`config.mk`:
```
export PLATFORM = ihp-sg13g2
export DESIGN_NAME = qpd_requester
export DESIGN_NICKNAME = d
export VERILOG_FILES = /design/src/rtl/qpd_requester_pkg.sv /design/src/rtl/qpd_requester_sync_edge.sv /design/src/rtl/qpd_requester.sv
export SDC_FILE = /design/constraint.sdc
export NUM_CORES = 1
export LEC_CHECK = 0
export ABC_AREA = 1
export BUFFER_PORTS_ARGS = -buffer_cell sg13g2_buf_2
export CAP_MARGIN = 5
export CORE_MARGIN = 22
export CORE_UTILIZATION = 35
export DETAILED_ROUTE_END_ITERATION = 6
export PLACE_DENSITY = 0.51
export RECOVER_POWER = 50
export SLEW_MARGIN = 20
export SYNTH_ARGS = -nofsm -noshare
export SYNTH_HDL_FRONTEND = slang
export SYNTH_SLANG_ARGS = --single-unit
```
`constraint.sdc`:
```
create_clock -name sclock -period 1.36 [get_ports sclock]
set_clock_uncertainty 0.15 [all_clocks]
set_input_delay 0.068 -clock sclock [delete_from_list [all_inputs] [get_ports sclock]]
set_output_delay 0.068 -clock sclock [all_outputs]
set_load 0.05 [all_outputs]
```
`src/rtl/qpd_requester_pkg.sv`:
```
// Shared types and constants for the quarter-period-delay requester.
package qpd_requester_pkg;

    typedef enum logic [1:0] {
        ARM       = 2'd0,
        MEASURE   = 2'd1,
        REQUEST   = 2'd2,
        WAIT_TRIG = 2'd3
    } state_e;

    localparam int unsigned Q_W        = 8;
    localparam int unsigned Q_MAX      = (1 << Q_W) - 1;
    localparam int unsigned MIN_PERIOD = 4;

endpackage

```
`src/rtl/qpd_requester_sync_edge.sv`:
```
// Two-flop synchronizer followed by a registered rising-edge detector.
// An input rise becomes a one-cycle pulse three clock edges after it is first sampled.
module sync_edge (
    input  logic sclock,
    input  logic rst,
    input  logic d,
    output logic rise
);

    logic meta;
    logic sync;
    logic sync_prev;

    always_ff @(posedge sclock) begin
        if (rst) begin
            meta      <= 1'b0;
            sync      <= 1'b0;
            sync_prev <= 1'b0;
            rise      <= 1'b0;
        end else begin
            meta      <= d;
            sync      <= meta;
            sync_prev <= sync;
            rise      <= sync & ~sync_prev;
        end
    end

endmodule

```
`src/rtl/qpd_requester.sv`:
```
// Measures the period of ref_in, derives a quarter-period count and requests a
// delayed trigger from the delay block whenever that count changes.
module qpd_requester
    import qpd_requester_pkg::*;
#(
    parameter int unsigned PERIOD_BITS    = 10,
    parameter int unsigned TIMEOUT_CYCLES = 1024
) (
    input  logic           sclock,
    input  logic           rst,
    input  logic           enable,
    input  logic           ref_in,
    input  logic           trigger,
    output logic           rt,
    output logic [Q_W-1:0] count_quater_period,
    output logic           busy,
    output logic           done,
    output logic           err_short,
    output logic           err_long,
    output logic           err_timeout
);

    localparam int unsigned            TW           = $clog2(TIMEOUT_CYCLES + 1);
    localparam logic [PERIOD_BITS-1:0] PERIOD_MAX   = '1;
    localparam logic [TW-1:0]          TIMEOUT_LAST = TW'(TIMEOUT_CYCLES - 1);

    state_e                 state;
    logic                   ref_rise;
    logic                   trig_rise;
    logic [PERIOD_BITS-1:0] period_cnt;
    logic [TW-1:0]          wait_cnt;
    logic [Q_W-1:0]         last_q;
    logic [PERIOD_BITS-1:0] quarter_full_c;
    logic [Q_W-1:0]         quarter_c;
    logic                   too_short_c;

    sync_edge u_ref_sync (
        .sclock (sclock),
        .rst    (rst),
        .d      (ref_in),
        .rise   (ref_rise)
    );

    sync_edge u_trig_sync (
        .sclock (sclock),
        .rst    (rst),
        .d      (trigger),
        .rise   (trig_rise)
    );

    // Quarter of the running period count, clamped to the output width.
    always_comb begin
        quarter_full_c = period_cnt >> 2;
        quarter_c      = Q_W'(quarter_full_c);
        if (32'(quarter_full_c) > Q_MAX) begin
            quarter_c = '1;
        end
        too_short_c = 32'(period_cnt) < MIN_PERIOD;
    end

    always_ff @(posedge sclock) begin
        if (rst) begin
            state               <= ARM;
            rt                  <= 1'b0;
            done                <= 1'b0;
            busy                <= 1'b0;
            count_quater_period <= '0;
            last_q              <= '0;
            err_short           <= 1'b0;
            err_long            <= 1'b0;
            err_timeout         <= 1'b0;
            period_cnt          <= '0;
            wait_cnt            <= '0;
        end else begin
            rt   <= 1'b0;
            done <= 1'b0;
            if (!enable) begin
                state <= ARM;
                busy  <= 1'b0;
            end else begin
                case (state)
                    ARM: begin
                        if (ref_rise) begin
                            state      <= MEASURE;
                            busy       <= 1'b1;
                            period_cnt <= PERIOD_BITS'(1);
                        end
                    end
                    MEASURE: begin
                        // A closing edge on the saturation cycle still yields a valid period.
                        if (ref_rise) begin
                            state <= ARM;
                            busy  <= 1'b0;
                            if (too_short_c) begin
                                err_short <= 1'b1;
                            end else if (quarter_c != last_q) begin
                                count_quater_period <= quarter_c;
                                state               <= REQUEST;
                                busy                <= 1'b1;
                            end
                        end else if (period_cnt == PERIOD_MAX) begin
                            err_long <= 1'b1;
                            state    <= ARM;
                            busy     <= 1'b0;
                        end else begin
                            period_cnt <= period_cnt + PERIOD_BITS'(1);
                        end
                    end
                    REQUEST: begin
                        rt       <= 1'b1;
                        last_q   <= count_quater_period;
                        wait_cnt <= '0;
                        state    <= WAIT_TRIG;
                    end
                    WAIT_TRIG: begin
                        // Trigger takes priority over a timeout expiring in the same cycle.
                        if (trig_rise) begin
                            done  <= 1'b1;
                            state <= ARM;
                            busy  <= 1'b0;
                        end else if (wait_cnt == TIMEOUT_LAST) begin
                            err_timeout <= 1'b1;
                            state       <= ARM;
                            busy        <= 1'b0;
                        end else begin
                            wait_cnt <= wait_cnt + TW'(1);
                        end
                    end
                    default: begin
                        state <= ARM;
                        busy  <= 1'b0;
                    end
                endcase
            end
        end
    end

endmodule

```
# ---- Word level (Yosys, flattened, before mapping)
# Cells that the tools add are included.
dict set report word_totals {
  inputBits 5
  ff_bits 53
  wordCells 86
}
dict set report op_classes {
  n_reduce_logical 15
  addsub 2
  n_bitwise 9
  muxes 26
  n_lt_le_gt_ge 2
  eq_ne 13
}
# operator n
set op_table {}
lappend op_table {{$mux W10} 3}
lappend op_table {{$mux W11} 2}
lappend op_table {{$pmux W11 S2} 1}
lappend op_table {{$pmux W10 S2} 1}
lappend op_table {{$reduce_and A4 Y1} 5}
lappend op_table {{$mux W2} 7}
lappend op_table {{$add A11 B1 Y11 const B} 1}
lappend op_table {{$eq A11 B10 Y1 const B} 1}
lappend op_table {{$add A10 B1 Y10 const B} 1}
lappend op_table {{$eq A10 B10 Y1 const B} 1}
lappend op_table {{$lt A10 B3 Y1 const B} 1}
lappend op_table {{$reduce_and A5 Y1} 2}
lappend op_table {{$mux W1} 9}
lappend op_table {{$gt A8 B8 Y1 const B} 1}
lappend op_table {{$mux W8} 1}
lappend op_table {{$ne A2 B2 Y1 const B} 4}
lappend op_table {{$ne A8 B8 Y1} 1}
lappend op_table {{$pmux W2 S4} 1}
lappend op_table {{$not A1 Y1} 7}
lappend op_table {{$ne A3 B2 Y1 const B} 2}
lappend op_table {{$eq A2 B2 Y1 const B} 2}
lappend op_table {{$reduce_bool A2 Y1} 2}
lappend op_table {{$pmux W1 S3} 1}
lappend op_table {{$reduce_and A3 Y1} 1}
lappend op_table {{other kinds (8)} 9}

# ---- Logic depth before layout (Yosys ltp)
# Gate-level depths: netlist (run 1).
dict set report logic_depth {
  ltp_word 7
  ltp_mapped 12
  mapped_depth_nobuf 11
}

# ---- Cells and area by module
# From an unflattened synthesis (run 1), not the netlist that was laid out.
dict set report unflattened {
  cells_unflattened 304
  hier_area_um2 4769.9
}
# mod cells_per_inst seq_area_each_um2 n_inst area_per_inst_um2
set by_module_without_submodules {}
lappend by_module_without_submodules {qpd_requester 284 2204.5 1 4258.2}
lappend by_module_without_submodules {sync_edge 10 196.0 2 255.8}

# ---- Least setup slack after synthesis (run 1)
# Ideal clock, no wire load.
dict set report synth_path {
  path_kind {register -> register}
  start {reg period_cnt[2]}
  end {reg period_cnt[5]}
  arrival_time_ps 1142
  slack_ps -51
  path_stages_with_launch 12
  cell_sequence {dfrbpq_1 inv_2 nor3_2 nand2_2 nor2_2 nand2_2 nor2_2 nand3_1 nand2_2 inv_2 o21ai_1 and3_1}
}
dict set report synth_via {
  elab_chain_cells 4
  word_cells_on_any_way 7
  cone_classes {1 x add/sub; 2 x eq/ne; 3 x mux; 1 x reduce/logical}
}
# item line
set synth_lines {}
lappend synth_lines {{start: declaration} qpd_requester.sv:30} ;# logic [PERIOD_BITS-1:0] period_cnt;
lappend synth_lines {{start signal: assignment} qpd_requester.sv:106} ;# period_cnt <= period_cnt + PERIOD_BITS'(1);
lappend synth_lines {{$add A10 B1 Y10} qpd_requester.sv:106}
lappend synth_lines {{$mux W10} qpd_requester.sv:101} ;# end else if (period_cnt == PERIOD_MAX) begin
lappend synth_lines {{$mux W10} qpd_requester.sv:91} ;# if (ref_rise) begin
lappend synth_lines {{$pmux W10 S2} qpd_requester.sv:81} ;# case (state)
# Several ways; a longest one is shown, not always the timed one. The select of a mux whose other input is x is not followed.
# A chain may end at the register's enable or synchronous reset.

# ---- Worst setup path in the final report (run 1)
dict set report layout_path {
  start {reg period_cnt[2]}
  end {reg busy}
}
dict set report layout_via {
  elab_chain_cells 7
  word_cells_on_any_way 11
  cone_classes {2 x order compare; 3 x eq/ne; 5 x mux; 1 x reduce/logical}
}
# item line
set layout_lines {}
lappend layout_lines {{$gt A8 B8 Y1} qpd_requester.sv:55} ;# if (32'(quarter_full_c) > Q_MAX) begin
lappend layout_lines {{$mux W8} qpd_requester.sv:55}
lappend layout_lines {{$ne A8 B8 Y1} qpd_requester.sv:96} ;# end else if (quarter_c != last_q) begin
lappend layout_lines {{$mux W1} qpd_requester.sv:96}
lappend layout_lines {{$mux W1} qpd_requester.sv:94} ;# if (too_short_c) begin
lappend layout_lines {{$mux W1} qpd_requester.sv:91}
lappend layout_lines {{$pmux W1 S3} qpd_requester.sv:81}
lappend layout_lines {{end signal: assignment} qpd_requester.sv:85} ;# busy <= 1'b1;
lappend layout_lines {{end signal: assignment} qpd_requester.sv:93} ;# busy <= 1'b0;
lappend layout_lines {{end signal: assignment} qpd_requester.sv:99} ;# busy <= 1'b1;
lappend layout_lines {{end: declaration} qpd_requester.sv:16} ;# output logic busy,
# Several ways; a longest one is shown, not always the timed one.

==> results of run 1 <==
layout make-up:
type | count | area, µm² | area share, %
clock buffers | 13 | 160 | 2.54
flip-flops and latches | 53 | 2620 | 41.5
tie cells | 53 | 385 | 6.11
repair buffers | 99 | 905 | 14.4
multi-input cells | 193 | 1960 | 31.1
clock inverters | 3 | 16.3 | 0.259
inverters | 44 | 256 | 4.06
power groups by stage:
stage	Clock, mW	Sequential [mW]	Combinational, mW
floorplan	0	2.15	0.0563
global placement	0	2.15	0.0771
detailed placement	0	2.15	0.0776
CTS	0.664	2.11	0.0935
global route	0.719	2.11	0.114
finish	0.627	2.12	0.101
synth_stat cells, types with 3 or more instances:
cell,n
sg13g2_nor2_1,25
sg13g2_nor3_2,4
sg13g2_nor4_1,4
sg13g2_a21oi_1,45
sg13g2_inv_2,4
sg13g2_nand2_1,21
sg13g2_nand3_1,9
sg13g2_xor2_1,8
sg13g2_o21ai_1,30
sg13g2_buf_1,4
sg13g2_nand2_2,10
sg13g2_nor2b_1,9
sg13g2_buf_2,3
sg13g2_nor3_1,12
sg13g2_inv_1,40
sg13g2_and2_1,3
sg13g2_nor2_2,4
sg13g2_dfrbpq_1,53
sg13g2_and3_1,3
logic make-up after synthesis:
family / after synthesis / share of synthesized area, %
other: 1 / 0.152
buffers and inverters: 54 / 7.47
DFF: 53 / 54.6
AOI/OAI and AO/OA: 76 / 14.6
xor gates and xnor gates: 8 / 2.44
and+or+nand+nor: 109 / 20.8
worst reg2reg max path, delay by kind of cell (launching register included):
kind,cells,stage delay [ps]
buf+inv,2,160
flops,1,210
simple gates,10,770
metrics by stage:
stage               hold slack [ps]  cells  utilization (%)
global placement               71.7    422             43.4
finish                         13.4    458             47.8
CTS                            7.83    450             46.6
global route                   5.28    458             47.8
detailed placement             73.9    422             43.4
floorplan                      7.98    353                -
cells in the final DEF, fill, tap and decap left out, drive strengths merged:
cell	count
nor4	4
tiehi	53
nand2b	1
nor2b	10
inv	47
xor2	8
dfrbpq	53
nand4	2
and3	3
nor3	16
a21oi	46
nand3	9
and2	3
nand2	31
buf	105
nand3b	1
nor2	29
o21ai	30
dlygate4sd3	7
final timing paths:
kind | endpoint | cells after the start
worst min register to register | u_trig_sync.rise | 1
worst max-delay path | busy | 12
worst max register to register | busy | 12
worst min-delay path | count_quater_period[0] | 4
layer usage:
layer	share of wire, %	vias to the layer above	GRT usage [%]
Metal2	56	942	11.2
Metal1	-	1281	-
Metal5	0.36	-	0
Metal4	2.5	2	0
Metal3	41	36	6.76
timing repair:
action / CTS / global route
cloned: 0 / 0
hold buffers: 7 / 0
endpoints found under the setup margin: 19 / 33
pin swaps: 7 / 14
resized for setup: 20 / 26
setup buffers: 5 / 8
endpoints found under the hold margin: 8 / 0
flip-flops by register name, indices dropped and copies added (netlist names), 2 cells and up:
signal / count
count_quater_period: 8
last_q: 8
period_cnt: 10
state: 2
wait_cnt: 11
==> run summary, run 1 <==
The run finished, with violations left. The checks that failed: setup timing. For the switching power, the log shows 0.407 mW. The run gives 74.4% as the sequential share of power. The netlist uses 27 different library cells. The vertical die dimension came out at 161 µm. The number of port buffers was 18; the total iterations of the first detailed-routing run was 4. The full die area was 25800 µm²; the worst max-slew margin expressed relative to the limit was 88.9%.

The setup slack of the critical path after layout came out at -35.6 ps. The worst-margin pin slew came out at 278 ps. In this run the clock root is driven by a sg13g2_buf_4. Setup repair after global routing could not meet its margin everywhere. The logs give 0 for the max-fanout violation count and 0 for the number of antenna repair diodes.

Of the available clock period, the critical path in the final layout requires 103%. In this run the core area contains 30 standard-cell rows. The worst setup path is captured at a flop. In the final routing, the length of wire on Metal2 measures 4500 µm.

For this design, the slowest cell found on the critical path is sg13g2_dfrbpq_2. Setup TNS after final layout: -252 ps. Summing over every cut layer, the via total after detailed routing is 2261. The yosys synthesis warning count is 1.

In this run the worst setup path begins at period_cnt[2]. In the global route stage, overall resource usage came out at 4.36%. The sequential-to-total area share from yosys stat is 54.6%, and the via count of the first global-routing pass is 2231. At the worst endpoint, the arrival time is 1360 ps. The number of max-cap violations was 0. Subtracting the final worst setup slack from the clock period gives 1400 ps.

The initial antenna violation count is 0. Average via count per standard cell: 4.94. In the post-synthesis netlist, the biggest area contributors are sg13g2_dfrbpq_1 55%, sg13g2_a21oi_1 8.6%, sg13g2_o21ai_1 5.7%. Dividing total power by cell area gives a power density of 452 nW/µm². The clock network burns 22.0% of the power.

The tools report the total DRC errors in the routed layout as 0. Summing all placed instances gives a cell area of 5720 µm². The signal on the critical path passes through inv_2 > nor3_2 > nand2_2 > nor2_2 > nand2_2 > nor2_2 > nand3_1 > buf_2 > nand2_2 > nand3_1 > nand2b_1 > nor2b_1.

The deepest clock path buffer count was 2. Among all flip-flop cells after synthesis, the most frequent one is sg13g2_dfrbpq_1. For this block, the initial DRC count from the detailed router was 130. The HPWL after detailed placement was 5930 µm; the remaining number of nets flagged by the antenna check after routing was 0.

The later pin in the worst-skew pair is clocked with a latency of 240 ps. The clock net in this run drives a total of 53 sinks. The worst hold path begins at enable. The tools report the TritonCTS buffer count as 9.

Of all cell types, the one taking the most synthesized area is sg13g2_dfrbpq_1. After layout, the design draws a total of 2.84 mW. The reg2reg setup slack is -40 ps, and the top fanout value on the critical path is 3.

Summed over all layers, the routed wires come to 8040 µm. The area growth from synthesis to layout is 32.3%. The netlist area before placement is 4760 µm². Combinational logic is responsible for 3.6% of the overall power. Summed over all nets, wire length on Metal3 after detailed routing comes to 3310 µm. Once layout is done, the placed cells without fillers occupy 6300 µm².

Pre-CTS worst setup slack: -53.5 ps. The max-slew violation total from the final report is 0. For the data required time of the critical path, the log shows 1320 ps.

The routability-driven placement congestion ratio is 0.479, and the number of levels the H-tree was split into is 3. Cell class contributing the biggest share of worst-path delay: simple AND/OR/NAND/NOR gates. The tools report the peak ir drop on the vdd network as 6.07 mV. The residual overflow from global routing was 0. The number of nets in the final layout was 458. Pin placement for this block handled 19 I/O pins. The type of the most critical hold path was input pin to flop. Entering global routing, the biggest net connects 9 pins. For this configuration, the core starts out at a cell density of 36.1%.

The number of fillers in the final layout was 817. The worst flop-to-flop path startpoint was period_cnt[2]. Wire segments on Metal4 add up to 204 µm in the final route. In this run switching power makes up 14.3% of total power.

The routed wirelength normalized by instance count is 17.6 µm. The critical path contains buffers and inverters numbering 2 combined. The global-route wire length before repair is 12900 µm. TritonCTS built the clock tree.

The flow inserted 0 tap cells. The sort of element at the start of the critical path is a flop. By startpoint and endpoint, the worst setup path is classified as flop to flop.

The leakage power came out at 451 nW. The area of the core was 13200 µm²; the number of flip-flops and latches in the synthesized netlist was 53. The clock transition time at the flip-flop clock pins of the worst setup and hold paths was 50 ps. The tools report the number of standard cells after synthesis as 301. The mean instance size in the synthesized netlist is 15.8 µm². The cell repeated most along the worst path is sg13g2_nand2_2. The final-report hold violation count was 0; the peak clock frequency supported by timing was 0.717 GHz.

The delay of the slowest cell on the worst path is 210 ps, and the die span in x is 161 µm. The total setup violations reported at the end of the flow came out at 11. In the final layout, the share of cells above drive strength 1 is 20.7%.

The top-area cell type share of the netlist area is 54.6%, and the cell internal power dissipation is 2.44 mW.
Note: power is estimated with default switching activity, not from simulation.
==> inputs of run 2 (changes only) <==
--- a/config.mk
+++ b/config.mk
@@ -5,7 +5,6 @@
 export SDC_FILE = /design/constraint.sdc
 export NUM_CORES = 1
 export LEC_CHECK = 0
-export ABC_AREA = 1
 export BUFFER_PORTS_ARGS = -buffer_cell sg13g2_buf_2
 export CAP_MARGIN = 5
 export CORE_MARGIN = 22
==> run summary, run 2 <==
Worst max-slew margin expressed relative to the limit: 91.0% (+2.0 points). The area of the core is 14000 µm² (+6.3%), and the length of routed wiring on Metal2 is 4790 µm (+6.6%). The type of the worst setup path was flop to flop. The worst-margin pin slew is 226 ps (-51.3 ps). The deepest clock path buffer count is 2 (unchanged). Remaining number of nets flagged by the antenna check after routing: 0 (unchanged). The final critical-path required period works out to 1290 ps (-110 ps). By area the synthesized netlist is led by sg13g2_dfrbpq_1 52%, sg13g2_a21oi_1 6.2%, sg13g2_nor2b_1 5.1%.

The routability-driven placement congestion ratio was 0.481 (+0.46%); the final cycle utilization of the critical path was 94.5% (-8.1 points). The number of tap cells added at floorplan is 0 (unchanged), and the number of flip-flops and latches in the synthesized netlist is 53 (unchanged). The logs give 136 µm (-33%) for the routed length on Metal4 and 8770 µm (+9.1%) for the final wirelength. The sort of element at the end of the critical path was a flop.

The initial cell density of the core is 35.8% (-0.35 points). Summed over all instances, the cell type with the most area after synthesis is sg13g2_dfrbpq_1. In the layout the commonest cells are 62 x sg13g2_buf_1, 53 x sg13g2_tiehi, 46 x sg13g2_dfrbpq_1, 34 x sg13g2_a21oi_1, 28 x sg13g2_nor2b_1. Total iterations of the first detailed-routing run: 4 (unchanged). Vertical die dimension: 164 µm (+1.9%). The TritonCTS buffer count is 9 (unchanged), and the mean instance size in the synthesized netlist is 17.2 µm² (+8.5%). Total number of placement rows: 31 (+3.3%).

The clock transition time at the flip-flop clock pins of the worst setup and hold paths is 50 ps (about the same), and the synthesis-to-layout area growth is 21.3%. The largest register by flop count is wait_cnt. The die span in x was 164 µm (+1.9%). The number of I/O pins came out at 19 (unchanged). The run gives 6080 µm² (-3.5%) as the post-route standard cell area excluding fillers. The tools report the setup slack of the critical path after layout as 74.9 ps (+110 ps). Setup repair after global routing could not meet its margin everywhere.

The total setup violations reported at the end of the flow came out at 0 (-11). In the final layout, the registers with the most flip-flops are wait_cnt x11, period_cnt x10. The max-fanout violation count is 0 (unchanged). The data required time of the critical path is 1330 ps (about the same), and the total DRC errors in the routed layout is 0 (unchanged).

The number of flip-flops under the largest register name is 11 (unchanged). Global-route wire length before repair: 14300 µm (+10%). By count the netlist is led by 53 x sg13g2_dfrbpq_1, 34 x sg13g2_a21oi_1, 28 x sg13g2_nor2b_1.

The number of standard cells after synthesis is 292 (-3.0%), and the clock latency on the worst-skew pair is 240 ps (about the same). The number of port buffers came out at 18 (unchanged). The tools report the final-report hold violation count as 0 (unchanged). The HPWL after detailed placement was 6680 µm (+13%); the layout cell share with drive strength beyond 1 was 9.74% (-11 points). The top fanout value on the critical path was 5 (+2).

Residual overflow from global routing: 0 (unchanged). STA classifies the critical path startpoint as a flop. The logs give 421 (-8.1%) for the final instance count without filler cells and 0.778 GHz (+8.6%) for the peak clock frequency supported by timing. The logs give 0 (unchanged) for the max-slew violation total from the final report and 26800 µm² (+3.8%) for the full die area.

The run gives 506 nW (+12%) as the leakage power. For the netlist area before placement, the log shows 5010 µm² (+5.3%). The tools report the Metal3 wire length as 3840 µm (+16%). The peak ir drop on the vdd network is 6.40 mV (+5.3%), and the average via count per standard cell is 5.47 (+11%). The cell at the root of the clock tree was sg13g2_buf_4. The min-delay analysis places its worst path in the category flop to flop. The critical path arrival was 1250 ps (-110 ps). The via count of the first global-routing pass is 2418 (+8.4%), and the number of levels the H-tree was split into is 3 (unchanged). sg13g2_dfrbpq_1 is the most common cell in the netlist. The routed wirelength normalized by instance count came out at 20.8 µm (+19%).

The yosys synthesis warning count came out at 1 (unchanged). The top-area cell type share of the netlist area came out at 51.8% (-2.7 points). The logs give 425 (-7.2%) for the number of nets in the final layout and 0 (unchanged) for the initial antenna violation count. The pre-CTS worst setup slack is 14.9 ps (+68.4 ps). The sequential-to-total area share from yosys stat was 51.8% (-2.7 points); the overall global routing resource usage was 4.66% (+0.29 points). The most common cell after layout, fill and taps aside was sg13g2_buf_1. TritonCTS built the clock tree.

The top flip-flop cell by instance count after synthesis was sg13g2_dfrbpq_1. Number of antenna repair diodes: 0 (unchanged). The logs give 31 (+15%) for the count of distinct cell types in the synthesized netlist and 0 (unchanged) for the number of max-cap violations. The logs give 5720 µm² (about the same) for the instance area after placement and 2302 (+1.8%) for the count of vias placed by the detailed router. The placed cell count came out at 392 (-7.1%).

The maximum number of pins on one net before global-route repair is 9 (unchanged), and the clock sink total is 53 (unchanged). The flow ran to the end, and the final reports show no timing, DRC or antenna violations. The iteration-0 DRC count of the detailed router was 80 (-38%).

The power per cell area was 457 nW/µm² (+1.1%).
==> run 2: cell types whose count changed after synthesis, sizes merged, moves of 7 or more <==
cell	before	now
mux2	0	12
a21oi	46	34
inv	44	10
buf	10	17
o21ai	30	16
nor2b	10	28
==> run 2: layout make-up <==
cell class                 instances  area [µm²]
clock inverter                     3        16.3
tie                               53         385
multi-input combinational        211        2160
sequential                        53        2610
fill                             914        7930
inverter                          10        54.4
timing repair buffer              82         726
clock buffer                       9         131
==> run 2: final timing paths <==
check                                            from                      to  slack, ps  cells after the start
worst min-delay path            u_trig_sync.sync_prev        u_trig_sync.rise         80                      1
worst max register to register          period_cnt[9]  count_quater_period[7]         70                     11
worst max-delay path                    period_cnt[9]  count_quater_period[7]         70                     11
worst min register to register  u_trig_sync.sync_prev        u_trig_sync.rise         80                      1
==> run 2: power breakdown <==
group	internal, mW	switching, mW
clock network	0.251	0.335
registers	2.11	0.00287
logic	0.0268	0.0495
total	2.39	0.387
==> run 2: layer usage <==
metal   vias to the layer above  part of all wire, %  GRT usage, %
Metal5                        -                    0             0
Metal4                        0                  1.6             0
Metal3                       31                   44          7.56
Metal2                     1019                   55          11.5
Metal1                     1252                    -             -
==> run 2: cell families (layout without fill, tap and decap cells) <==
kind of cell              Yosys count  in the layout  synth area share, %
other                               1             53                0.145
AOI/OAI and AO/OA                  52             52                 9.63
muxes                              12             12                 4.34
buffers and inverters              27            104                 5.47
and+or+nand+nor                   138            138                 26.0
xor gates and xnor gates            9              9                 2.61
DFF                                53             53                 51.8
==> run 2: through the flow <==
stage          TNS (ps)  power, mW  util (%)  hold slack, ps
3_5_place_dp          0       2.21      40.9            68.8
3_3_place_gp          0       2.21      40.9            67.6
6_report              0       2.78      43.4            81.8
4_1_cts               0       2.81      42.5            83.8
5_1_grt           -27.0       2.86      43.4             101
2_1_floorplan         0       2.19         -            8.13
==> run 2: what timing repair did <==
item / 4_1_cts / 5_1_grt
gates resized for setup: 1 / 14
pin swaps: 0 / 6
setup endpoints to repair: 4 / 13
endpoints found under the hold margin: 6 / 0
setup buffers: 0 / 12
hold buffers: 5 / 0
==> run 2: worst max-delay path, cell delays in order, from the launching register on <==
cell             delay (ps)
sg13g2_dfrbpq_2         220
sg13g2_buf_1             80
sg13g2_buf_1             60
sg13g2_buf_1             70
sg13g2_buf_1             80
sg13g2_buf_1             60
sg13g2_buf_1             60
sg13g2_buf_1             60
sg13g2_buf_1             60
sg13g2_buf_1             60
sg13g2_nor2b_1          100
sg13g2_mux2_1           100
